==> src/rtl/addr_seq_if.sv <==
// addr_seq control/status bundle: config and strobes in from the register block, ROM address and pulses out.
// The rev field exists only when ADDR_SEQ_REV_EN is defined.
interface addr_seq_if #(
  parameter int ADDR_W = 8,
  parameter int RPT_W  = 4
);
  logic              tick;
  logic              start;
  logic              stop;
  logic              loop_mode;
  logic [RPT_W-1:0]  rpt_cnt;
  logic [ADDR_W-1:0] addr_start;
  logic [ADDR_W-1:0] addr_finish;
  logic [ADDR_W-1:0] addr;
  logic              busy;
  logic              at_finish;
  logic              wrap;
  logic              done;
  logic              cfg_err;
`ifdef ADDR_SEQ_REV_EN
  logic              rev;
`endif

  modport master (
`ifdef ADDR_SEQ_REV_EN
    output rev,
`endif
    output tick, start, stop, loop_mode, rpt_cnt, addr_start, addr_finish,
    input  addr, busy, at_finish, wrap, done, cfg_err
  );

  modport slave (
`ifdef ADDR_SEQ_REV_EN
    input  rev,
`endif
    input  tick, start, stop, loop_mode, rpt_cnt, addr_start, addr_finish,
    output addr, busy, at_finish, wrap, done, cfg_err
  );
endinterface

==> src/rtl/addr_seq.sv <==
// addr_seq: ROM address sequencer over [start..finish], one-shot / N-repeat / loop; ADDR_SEQ_REV_EN adds descending playback.
// Latency: addr and all pulses registered, one cycle after the causing edge; no backpressure, steps only on tick.
module addr_seq #(
  parameter int ADDR_W = 8,
  parameter int RPT_W  = 4
) (
  input  logic      clk,
  input  logic      rst,
  addr_seq_if.slave bus
);
  typedef enum logic {IDLE, RUN} state_t;

  state_t            state;
  logic [ADDR_W-1:0] addr_q;
  logic [ADDR_W-1:0] start_sh;
  logic [ADDR_W-1:0] finish_sh;
  logic [ADDR_W-1:0] end_sh;
  logic [ADDR_W-1:0] restart_sh;
  logic [ADDR_W-1:0] next_addr;
  logic [RPT_W-1:0]  rpt_sh;
  logic [RPT_W-1:0]  pass_cnt;
  logic              loop_sh;
  logic              wrap_q;
  logic              done_q;
  logic              cfg_err_q;
  logic              cfg_bad;

  assign cfg_bad = bus.addr_start > bus.addr_finish;

`ifdef ADDR_SEQ_REV_EN
  logic rev_sh;
  // Descending playback swaps roles: start ends a pass, finish is where it restarts.
  assign end_sh     = rev_sh ? start_sh  : finish_sh;
  assign restart_sh = rev_sh ? finish_sh : start_sh;
  assign next_addr  = rev_sh ? addr_q - 1'b1 : addr_q + 1'b1;
`else
  assign end_sh     = finish_sh;
  assign restart_sh = start_sh;
  assign next_addr  = addr_q + 1'b1;
`endif

  always_ff @(posedge clk or posedge rst) begin
    if (rst) begin
      state     <= IDLE;
      addr_q    <= '0;
      start_sh  <= '0;
      finish_sh <= '0;
      rpt_sh    <= '0;
      loop_sh   <= 1'b0;
      pass_cnt  <= '0;
      wrap_q    <= 1'b0;
      done_q    <= 1'b0;
      cfg_err_q <= 1'b0;
`ifdef ADDR_SEQ_REV_EN
      rev_sh    <= 1'b0;
`endif
    end else begin
      wrap_q    <= 1'b0;
      done_q    <= 1'b0;
      cfg_err_q <= 1'b0;
      if (bus.stop && state == RUN) begin
        state <= IDLE;
      end else if (bus.start) begin
        if (cfg_bad) begin
          state     <= IDLE;
          cfg_err_q <= 1'b1;
        end else begin
          start_sh  <= bus.addr_start;
          finish_sh <= bus.addr_finish;
          rpt_sh    <= bus.rpt_cnt;
          loop_sh   <= bus.loop_mode;
          pass_cnt  <= '0;
          state     <= RUN;
`ifdef ADDR_SEQ_REV_EN
          rev_sh    <= bus.rev;
          addr_q    <= bus.rev ? bus.addr_finish : bus.addr_start;
`else
          addr_q    <= bus.addr_start;
`endif
        end
      end else if (state == RUN && bus.tick) begin
        // Wrap is taken before any step at the pass end, so addr never overflows.
        if (addr_q != end_sh) begin
          addr_q <= next_addr;
        end else if (loop_sh || pass_cnt < rpt_sh) begin
          if (!loop_sh) begin
            pass_cnt <= pass_cnt + 1'b1;
          end
          addr_q <= restart_sh;
          wrap_q <= 1'b1;
        end else begin
          state  <= IDLE;
          done_q <= 1'b1;
        end
      end
    end
  end

  assign bus.addr      = addr_q;
  assign bus.busy      = (state == RUN);
  assign bus.at_finish = (state == RUN) && (addr_q == end_sh);
  assign bus.wrap      = wrap_q;
  assign bus.done      = done_q;
  assign bus.cfg_err   = cfg_err_q;
endmodule

==> src/flat_wrapper.sv <==
// flat-port wrapper written by rule: the top's interface ports become plain ports
module addr_seq_flat 
#(
  parameter int ADDR_W = 8,
  parameter int RPT_W  = 4
)
  (clk, rst, bus_tick, bus_start, bus_stop, bus_loop_mode, bus_rpt_cnt, bus_addr_start, bus_addr_finish, bus_addr, bus_busy, bus_at_finish, bus_wrap, bus_done, bus_cfg_err);
  addr_seq_if #(.ADDR_W(ADDR_W), .RPT_W(RPT_W)) bus_i ();
  input  logic clk;
  input  logic rst;
  input wire logic [$bits(bus_i.tick)-1:0] bus_tick;
  input wire logic [$bits(bus_i.start)-1:0] bus_start;
  input wire logic [$bits(bus_i.stop)-1:0] bus_stop;
  input wire logic [$bits(bus_i.loop_mode)-1:0] bus_loop_mode;
  input wire logic [$bits(bus_i.rpt_cnt)-1:0] bus_rpt_cnt;
  input wire logic [$bits(bus_i.addr_start)-1:0] bus_addr_start;
  input wire logic [$bits(bus_i.addr_finish)-1:0] bus_addr_finish;
  output wire logic [$bits(bus_i.addr)-1:0] bus_addr;
  output wire logic [$bits(bus_i.busy)-1:0] bus_busy;
  output wire logic [$bits(bus_i.at_finish)-1:0] bus_at_finish;
  output wire logic [$bits(bus_i.wrap)-1:0] bus_wrap;
  output wire logic [$bits(bus_i.done)-1:0] bus_done;
  output wire logic [$bits(bus_i.cfg_err)-1:0] bus_cfg_err;
  assign bus_i.tick = bus_tick;
  assign bus_i.start = bus_start;
  assign bus_i.stop = bus_stop;
  assign bus_i.loop_mode = bus_loop_mode;
  assign bus_i.rpt_cnt = bus_rpt_cnt;
  assign bus_i.addr_start = bus_addr_start;
  assign bus_i.addr_finish = bus_addr_finish;
  assign bus_addr = bus_i.addr;
  assign bus_busy = bus_i.busy;
  assign bus_at_finish = bus_i.at_finish;
  assign bus_wrap = bus_i.wrap;
  assign bus_done = bus_i.done;
  assign bus_cfg_err = bus_i.cfg_err;
  addr_seq #(.ADDR_W(ADDR_W), .RPT_W(RPT_W)) u_core (.clk(clk), .rst(rst), .bus(bus_i));
endmodule
==> config.mk <==
export PLATFORM = ihp-sg13g2
export DESIGN_NAME = addr_seq_flat
export DESIGN_NICKNAME = d
export VERILOG_FILES = /design/src/rtl/addr_seq_if.sv /design/src/rtl/addr_seq.sv /design/src/flat_wrapper.sv
export SDC_FILE = /design/constraint.sdc
export NUM_CORES = 1
export LEC_CHECK = 0
export ABC_AREA = 1
export ABC_CLOCK_PERIOD_IN_PS = 1500
export BUFFER_PORTS_ARGS = -buffer_cell sg13g2_buf_4
export CAP_MARGIN = 0
export CELL_PAD_IN_SITES_DETAIL_PLACEMENT = 1
export CELL_PAD_IN_SITES_GLOBAL_PLACEMENT = 1
export CORE_MARGIN = 20
export CORE_UTILIZATION = 44
export CTS_CLUSTER_DIAMETER = 40
export CTS_CLUSTER_SIZE = 7
export DETAILED_ROUTE_END_ITERATION = 10
export PLACE_DENSITY_LB_ADDON = 0.08
export SYNTH_ARGS = -nofsm -noshare
export SYNTH_HDL_FRONTEND = slang
export SYNTH_SLANG_ARGS = --single-unit
==> constraint.sdc <==
create_clock -name clk -period 1.5 [get_ports clk]
set_input_delay 0.3 -clock clk [delete_from_list [all_inputs] [get_ports clk]]
set_output_delay 0.3 -clock clk [all_outputs]
set_load 0.02 [all_outputs]
==> results.yml, run 1 <==
floorplanning:
  start_util: 0.469
  io_pins: 39
  die_y_um: 136
  die_w_um: 136
  tap_cells: 0
  num_rows: 24
  core_um2: 8710
  dieArea_um2: 18600
yosys:
  synth_ff_type: "dfrbpq_1"
  avgSynthCellArea_um2: 13.6
  synth-seq-cells: 37
  synth-seq-area-share: 0.444
  yosysWarnings: 1
  syn-num-nets: 327
  synth_cell_type_count: 24
  netlist_area_um2: 4080
  syn_inst: 301
setup_path:
  crit_type: "reg2out"
  critPathCaptureType: "primary output"
  worst-path-max-fanout: 5
  cp_slowest_cell: "dfrbpq_1"
  r2r_end: "u_core.bus.addr[7]"
  crit_required_ns: 1.20
  arrival_ns: 1.09
  critPathLaunchType: "flip-flop"
  r2r_start: "u_core.bus.addr[7]"
  r2r_cells: 10
  crit_chain: "xnor2_1, nand2_1, nor3_1, nand2_2, nor2b_1, buf_4"
  rrSetupSlack_ns: 0.15
  slowest_delay_ns: 0.24
cts:
  cts_tree: "done"
  clk_pin_slew_ns: 0.04
  htreeDepth: 3
  holdBufCountCts: 0
  cts_buffers: 9
  clockBufferDepth: 2
  clockRootBuffer: "buf_4"
  clock_sinks: 37
  clk_latency_ns: 0.23
place:
  port_buffers: 38
  placed_cell_area_um2: 4670
  dp.cells: 354
  dp_hpwl_mm: 6.81
  dp_slack_ns: -0.0402
  gp_congestion: 0.479
grt:
  grt_pass1_wl_mm: 13.2
  grt_max_degree: 9
  grt_pass1_vias: 2138
  antenna_found_initial: 0
  overflow: 0
  grtUsageTotal: 0.0652
detailed_routing:
  drtAntennaViolNets: 0
  routedWlPerCell_um: 22.6
  vias: 2028
  wl_metal2_mm: 4.23
  drc_errors: 0
  metal3_length_mm: 4.02
  wl_metal4_um: 79
  initialDrtViolationCount: 99
  wl_mm: 8.33
  vias_per_cell: 5.50
  firstDrtPassIters: 4
outcome:
  status: "complete, no violations"
sta:
  period_minus_slack_ns: 1.39
  fmax_mhz: 720
  worst_pin_slew_ns: 0.243
  worst_slack_ns: 0.112
  final_hold_viol_count: 0
  setup_viol: 0
  final-max-slew-violation-count: 0
  finalSetupTns_ns: 0
  relSlewSlack: 0.903
  fin_skew_ns: 0.00537
  fin_worst_hold_slack_ns: 0.244
  fin_crit_sh: 0.926
  drv_fanout: 0
layout:
  stdcell_count: 369
  fin_util: 0.555
  drive_gt1_frac: 0.179
  layout.nets: 394
  area_delta_synth_final_pct: 18.4
  num_antenna_cells: 0
  design_area_um2: 4840
hold_path:
  hp-start: "bus_rpt_cnt[0]"
  hp-class: "in2reg"
  holdPathStages: 3
  holdPathEnd: "u_core.rpt_sh[0]"
pwr:
  power_density_nw_per_um2: 611
  ir_drop_mv: 5.84
  power.total_mw: 2.95
  leakage_nw: 231
flow_run:
  max-cap-violations: 0
-- synth_stat cells (5+ instances only) --
library cell | n | area [um^2]
a21oi_1 | 12 | 109
nand3_1 | 14 | 127
inv_1 | 32 | 174
nor2_1 | 27 | 196
nor2b_1 | 7 | 63.5
xor2_1 | 6 | 87.1
dfrbpq_1 | 37 | 1810
o21ai_1 | 27 | 245
xnor2_1 | 9 | 131
nand2_1 | 89 | 646
nor2_2 | 5 | 54.4
nand2b_1 | 8 | 72.6
-- cell usage in the layout (no fill, tap or decap), types with 2 or more instances in the layout --
cell type  count
buf_1         22
dfrbpq_1      37
nor3_1         4
o21ai_1       27
a21oi_1       12
inv_1         35
nand2b_1       8
buf_4         49
a22oi_1        2
nand2_2        3
buf_2          2
nor2_1        27
xor2_1         6
xnor2_1        9
nor2_2         5
nor2b_2        2
nand2_1       89
nand3b_1       2
nand3_1       14
nor2b_1        7
inv_2          3
-- registers in the layout (all words and copies together), names as in the netlist --
name	flops
u_core.loop_sh	1
u_core.bus.done	1
u_core.restart_sh	8
u_core.bus.wrap	1
u_core.bus.busy	1
u_core.bus.addr	8
u_core.pass_cnt	4
u_core.bus.cfg_err	1
u_core.rpt_sh	4
u_core.end_sh	8
-- kinds of logic after synthesis --
logic type             after synthesis  share of synthesized area
AND/OR/NAND/NOR                    162                      0.316
buffers and inverters               44                     0.0880
XOR/XNOR                            15                     0.0533
AO/OA/AOI/OAI                       43                     0.0986
flip-flops                          37                      0.444
-- where the power goes --
| group | switching (mW) | internal [mW] |
|---|---|---|
| clock | 0.230 | 0.226 |
| sequential | 0.137 | 1.64 |
| combinational | 0.376 | 0.345 |
-- per-layer routing --
layer,track usage,up-vias,part of all wire
Metal1,-,1109,-
Metal2,0.151,902,0.51
Metal3,0.114,17,0.48
Metal4,0,0,0.0095
Metal5,0,-,0
-- area by class of cell --
| type | instances | area, um^2 |
|---|---|---|
| Fill cell | 640 | 3870 |
| Multi-Input combinational cell | 220 | 1910 |
| Sequential cell | 37 | 1810 |
| Timing Repair Buffer | 64 | 758 |
| Inverter | 36 | 207 |
| Clock buffer | 9 | 131 |
| Clock inverter | 3 | 16.3 |
-- worst max-delay path, delay by kind of cell, from the launching register on --
family	cells	cell delay (ns)
buffers and inverters	1	0.12
and+or+nand+nor	4	0.38
xor gates and xnor gates	1	0.12
DFF	1	0.24
-- worst max path at each step --
stage	from	to	slack (ns)	depth (start not counted)
after floorplan	u_core.bus.addr[5]	bus_at_finish	0.27	6
after global placement	bus_addr_start[6]	u_core.restart_sh[2]	0.03	11
after global routing	u_core.bus.addr[7]	bus_at_finish	-0.01	6
after CTS	u_core.bus.addr[7]	bus_at_finish	0.04	6
final	u_core.bus.addr[7]	bus_at_finish	0.11	6
after detailed placement	bus_addr_finish[7]	u_core.end_sh[1]	-0.04	12
-- what timing repair did --
action	4_1_cts	5_1_grt
endpoints found under the setup margin	0	1
gates resized for setup	0	0
setup buffers	0	3
Note: power is estimated with default switching activity, not from simulation.
==> run 2: changes to the inputs <==
--- a/config.mk
+++ b/config.mk
@@ -12,7 +12,8 @@
 export CELL_PAD_IN_SITES_DETAIL_PLACEMENT = 1
 export CELL_PAD_IN_SITES_GLOBAL_PLACEMENT = 1
 export CORE_MARGIN = 20
-export CORE_UTILIZATION = 44
+export CORE_UTILIZATION = 45
+export CTS_BUF_LIST = sg13g2_buf_4
 export CTS_CLUSTER_DIAMETER = 40
 export CTS_CLUSTER_SIZE = 7
 export DETAILED_ROUTE_END_ITERATION = 10
==> run 2 against run 1 <==
Against the previous run:
- sequential power barely moved
- register-to-register slack about the same
- final cell count fell by 0.81%
- largest cell class unchanged
- sequential share of layout area about the same
==> results.yml, run 2 (same netlist as run 1, synthesis figures left out) <==
outcome:
  status: "complete, no violations"
layout:
  design_area_um2: 4840
  area_delta_synth_final_pct: 18.5
  final_common_cell: "nand2_1"
  layout.nets: 391
  num_antenna_cells: 0
  drive_gt1_frac: 0.189
  layout_common_cells: "89 x nand2_1, 47 x buf_4, 37 x dfrbpq_1"
place:
  port_buffers: 38
  placed_cell_area_um2: 4690
  dp_slack_ns: 0.0126
  dp_hpwl_mm: 7.06
  gp_congestion: 0.488
sta:
  setup_viol: 0
  finalSetupTns_ns: 0
  period_minus_slack_ns: 1.38
  fin_crit_sh: 0.921
  drv_fanout: 0
  fin_skew_ns: 0.00670
  final_hold_viol_count: 0
  fmax_mhz: 724
  worst_slack_ns: 0.119
  fin_worst_hold_slack_ns: 0.249
  rsz0062_at_grt: "false"
  worst_pin_slew_ns: 0.306
  relSlewSlack: 0.878
  final-max-slew-violation-count: 0
floorplanning:
  num_rows: 24
  dieArea_um2: 18300
  io_pins: 39
  core_um2: 8620
  start_util: 0.473
  tap_cells: 0
  die_y_um: 135
  die_w_um: 135
detailed_routing:
  firstDrtPassIters: 4
  drc_errors: 0
  initialDrtViolationCount: 82
  vias_per_cell: 5.57
  drtAntennaViolNets: 0
  vias: 2038
  routedWlPerCell_um: 23.1
  wl_mm: 8.45
grt:
  antenna_found_initial: 0
  overflow: 0
  grt_pass1_wl_mm: 13.3
  grt_pass1_vias: 2152
  grt_max_degree: 9
  grtUsageTotal: 0.0666
cts:
  clockRootBuffer: "buf_4"
  holdBufCountCts: 0
  cts_setup_buffers: 0
  htreeDepth: 3
  cts_resized: 0
  clk_latency_ns: 0.22
  cts_buffers: 9
  clockBufferDepth: 2
  clock_sinks: 37
  clk_pin_slew_ns: 0.04
  cts_tree: "done"
pwr:
  p_int_mw: 2.21
  ir_drop_mv: 5.64
  clkPwrFrac: 0.152
  p_sw_frac: 0.253
  power_switching_uw: 750
  combPwrFrac: 0.248
  power_density_nw_per_um2: 613
  power.total_mw: 2.96
  seq_power_share: 0.600
  leakage_nw: 227
setup_path:
  critPathCaptureType: "primary output"
  critPathLaunchType: "flip-flop"
  crit_required_ns: 1.20
  worst-path-max-fanout: 7
  arrival_ns: 1.08
  crit_type: "reg2out"
hold_path:
  hp-class: "in2reg"
flow_run:
  max-cap-violations: 0
==> run 2: changes by cell type in the layout (fill, tap and decap cells not counted) <==
cell / before / now
buf_2: 2 / 5
buf_4: 49 / 47
buf_1: 22 / 16
buf_8: 0 / 2
==> run 2: metrics by stage <==
| step | util | std cells |
|---|---|---|
| final | 0.561 | 366 |
| after global placement | 0.544 | 354 |
| after detailed placement | 0.544 | 354 |
| after floorplan | - | 301 |
| after CTS | 0.561 | 366 |
| after global routing | 0.561 | 366 |
==> run 2: path summary, 6_finish.rpt <==
check                                     startpoint  cells after the start  slack, ns              endpoint
worst max-delay path              u_core.bus.addr[0]                      5       0.12         bus_at_finish
worst min register to register  u_core.restart_sh[1]                      2       0.29  u_core.restart_sh[1]
worst min-delay path                  bus_rpt_cnt[1]                      3       0.25      u_core.rpt_sh[1]
max in group asynchronous                        rst                      4       0.75    u_core.bus.addr[2]
worst max register to register    u_core.bus.addr[0]                      9       0.16    u_core.bus.addr[7]
min in group asynchronous                        rst                      2       0.37      u_core.rpt_sh[0]
==> run 2: per-layer routing <==
layer | GRT usage | vias up | wire [um]
Metal5 | 0 | - | 0
Metal4 | 0 | 0 | 73
Metal3 | 0.114 | 14 | 4130
Metal2 | 0.157 | 928 | 4250
Metal1 | - | 1096 | -
==> run 2: cell type report <==
| class | count | area, um^2 |
|---|---|---|
| clock inverters | 3 | 16.3 |
| fillers | 614 | 3780 |
| inverters | 36 | 207 |
| flip-flops and latches | 37 | 1810 |
| repair buffers | 61 | 760 |
| multi-input cells | 220 | 1910 |
| clock buffers | 9 | 131 |
==> run 2: worst max-delay path, cell delays in order (launching register included) <==
cell	delay, ns
dfrbpq_1	0.25
xor2_1	0.13
nor3_1	0.15
nand2_2	0.13
nor2b_1	0.09
buf_4	0.12
==> run 2: power by group through the flow <==
stage | clock network (mW) | logic [mW] | registers (mW)
2_1_floorplan | 0 | 0.448 | 1.80
3_3_place_gp | 0 | 0.713 | 1.79
3_5_place_dp | 0 | 0.741 | 1.80
4_1_cts | 0.466 | 0.746 | 1.78
5_1_grt | 0.501 | 0.816 | 1.80
6_report | 0.451 | 0.736 | 1.78
==> run 3: changes to the inputs <==
--- a/config.mk
+++ b/config.mk
@@ -12,7 +12,7 @@
 export CELL_PAD_IN_SITES_DETAIL_PLACEMENT = 1
 export CELL_PAD_IN_SITES_GLOBAL_PLACEMENT = 1
 export CORE_MARGIN = 20
-export CORE_UTILIZATION = 45
+export CORE_UTILIZATION = 40
 export CTS_BUF_LIST = sg13g2_buf_4
 export CTS_CLUSTER_DIAMETER = 40
 export CTS_CLUSTER_SIZE = 7
==> run 3 against run 2 <==
Against the previous run:
- sequential share of layout area grew 0.12 points
- worst hold slack got worse by 0.0027 ns
- first-iteration DRC count shrank 15%
==> results.yml, run 3 (same netlist as run 1, synthesis figures left out) <==
outcome:
  status: "complete, no violations"
floorplanning:
  io_pins: 39
  dieArea_um2: 19900
  num_rows: 26
  die_y_um: 141
  die_w_um: 141
  tap_cells: 0
  start_util: 0.412
  core_um2: 9910
setup_path:
  cp_top_family: "simple AND/OR/NAND/NOR gates"
  r2r_end: "u_core.bus.addr[2]"
  arrival_ns: 1.07
  r2r_cells: 10
  crit_required_ns: 1.20
  rrSetupSlack_ns: 0.20
  cp_num_cells: 6
  cp.buffers_inverters: 1
  worst-path-max-fanout: 5
  crit_type: "reg2out"
  cp_slowest_cell: "dfrbpq_2"
  critPathLaunchType: "flip-flop"
  slowest_delay_ns: 0.22
  crit_chain: "xnor2_1, nand2_1, nor3_1, nand2_2, nor2b_1, buf_4"
  critPathCaptureType: "primary output"
  r2r_start: "u_core.bus.addr[7]"
cts:
  clock_sinks: 37
  clockRootBuffer: "buf_4"
  clk_latency_ns: 0.23
  clockBufferDepth: 2
  htreeDepth: 3
  cts_tree: "done"
  cts_buffers: 9
  clk_pin_slew_ns: 0.04
grt:
  overflow: 0
  grt_pass1_wl_mm: 13.2
  grtUsageTotal: 0.0600
  antenna_found_initial: 0
  grt_max_degree: 9
  grt_pass1_vias: 2201
sta:
  worst_slack_ns: 0.133
  finalSetupTns_ns: 0
  final-max-slew-violation-count: 0
  relSlewSlack: 0.905
  setup_viol: 0
  fmax_mhz: 731
  drv_fanout: 0
  fin_crit_sh: 0.912
  period_minus_slack_ns: 1.37
  worst_pin_slew_ns: 0.239
  final_hold_viol_count: 0
  rsz0062_at_grt: "false"
  fin_skew_ns: 0.00510
layout:
  num_antenna_cells: 0
  n_fill_cell: 742
  area_delta_synth_final_pct: 18.2
  final_common_cell: "nand2_1"
  layout_common_cells: "89 x nand2_1, 47 x buf_4, 36 x dfrbpq_1"
  layout.nets: 394
  design_area_um2: 4830
  drive_gt1_frac: 0.182
pwr:
  combPwrFrac: 0.241
  ir_drop_mv: 7.54
  p_sw_frac: 0.254
  power_switching_uw: 751
  leakage_nw: 304
  power.total_mw: 2.96
  power_density_nw_per_um2: 613
  clkPwrFrac: 0.157
  p_int_mw: 2.21
  seq_power_share: 0.602
flow_run:
  max-cap-violations: 0
detailed_routing:
  routedWlPerCell_um: 22.8
  drtAntennaViolNets: 0
  wl_mm: 8.42
  vias: 2004
  initialDrtViolationCount: 70
  vias_per_cell: 5.43
  drc_errors: 0
  firstDrtPassIters: 4
place:
  placed_cell_area_um2: 4660
  dp_slack_ns: 0.00993
  dp_hpwl_mm: 6.77
  port_buffers: 38
  gp_congestion: 0.485
hold_path:
  holdPathEnd: "u_core.rpt_sh[1]"
  hp-start: "bus_rpt_cnt[1]"
  hp-class: "in2reg"
  holdPathStages: 3
-- run 3: metrics by stage --
stage	util	hold slack, ns	cells
global placement	0.470	0.279	354
floorplan	-	0.265	301
finish	0.487	0.246	369
detailed placement	0.470	0.282	354
global route	0.487	0.226	369
CTS	0.485	0.235	366
-- run 3: cell type report --
class                      count  area [um^2]  share of cell area
multi-input combinational    220         1910               0.396
sequential                    37         1810               0.376
timing repair buffer          64          748               0.155
inverter                      36          207              0.0429
clock buffer                   9          131              0.0271
clock inverter                 3         16.3             0.00338
-- run 3: routing by layer --
metal   global-route usage  routed length [um]
Metal5                   0                   0
Metal4                   0                  49
Metal3               0.108                4200
Metal2               0.135                4170
-- run 3: tightest hold or removal path: stages --
cell and delay (ns):
buf_4 0.06, inv_1 0.03, o21ai_1 0.05
-- run 3: how the worst max path moves through the flow --
stage	startpoint	endpoint	slack [ns]
final	u_core.bus.addr[7]	bus_at_finish	0.13
after global routing	u_core.bus.addr[7]	bus_at_finish	0.005
after CTS	u_core.bus.addr[7]	bus_at_finish	0.02
after detailed placement	bus_addr_start[7]	u_core.restart_sh[2]	0.01
after global placement	bus_addr_start[7]	u_core.end_sh[3]	0.06
after floorplan	u_core.bus.addr[5]	bus_at_finish	0.27
-- run 3: what timing repair did --
| action | in CTS | in global routing |
|---|---|---|
| resized for setup | 0 | 1 |
| hold buffers | 0 | 0 |
| setup buffers | 0 | 3 |
| endpoints found under the setup margin | 0 | 1 |
-- run 3: power by group through the flow --
stage	combinational, mW	clock, mW	sequential [mW]
after floorplan	0.448	0	1.80
after global placement	0.704	0	1.80
after detailed placement	0.714	0	1.80
after CTS	0.720	0.481	1.79
after global routing	0.800	0.513	1.81
final	0.714	0.465	1.78
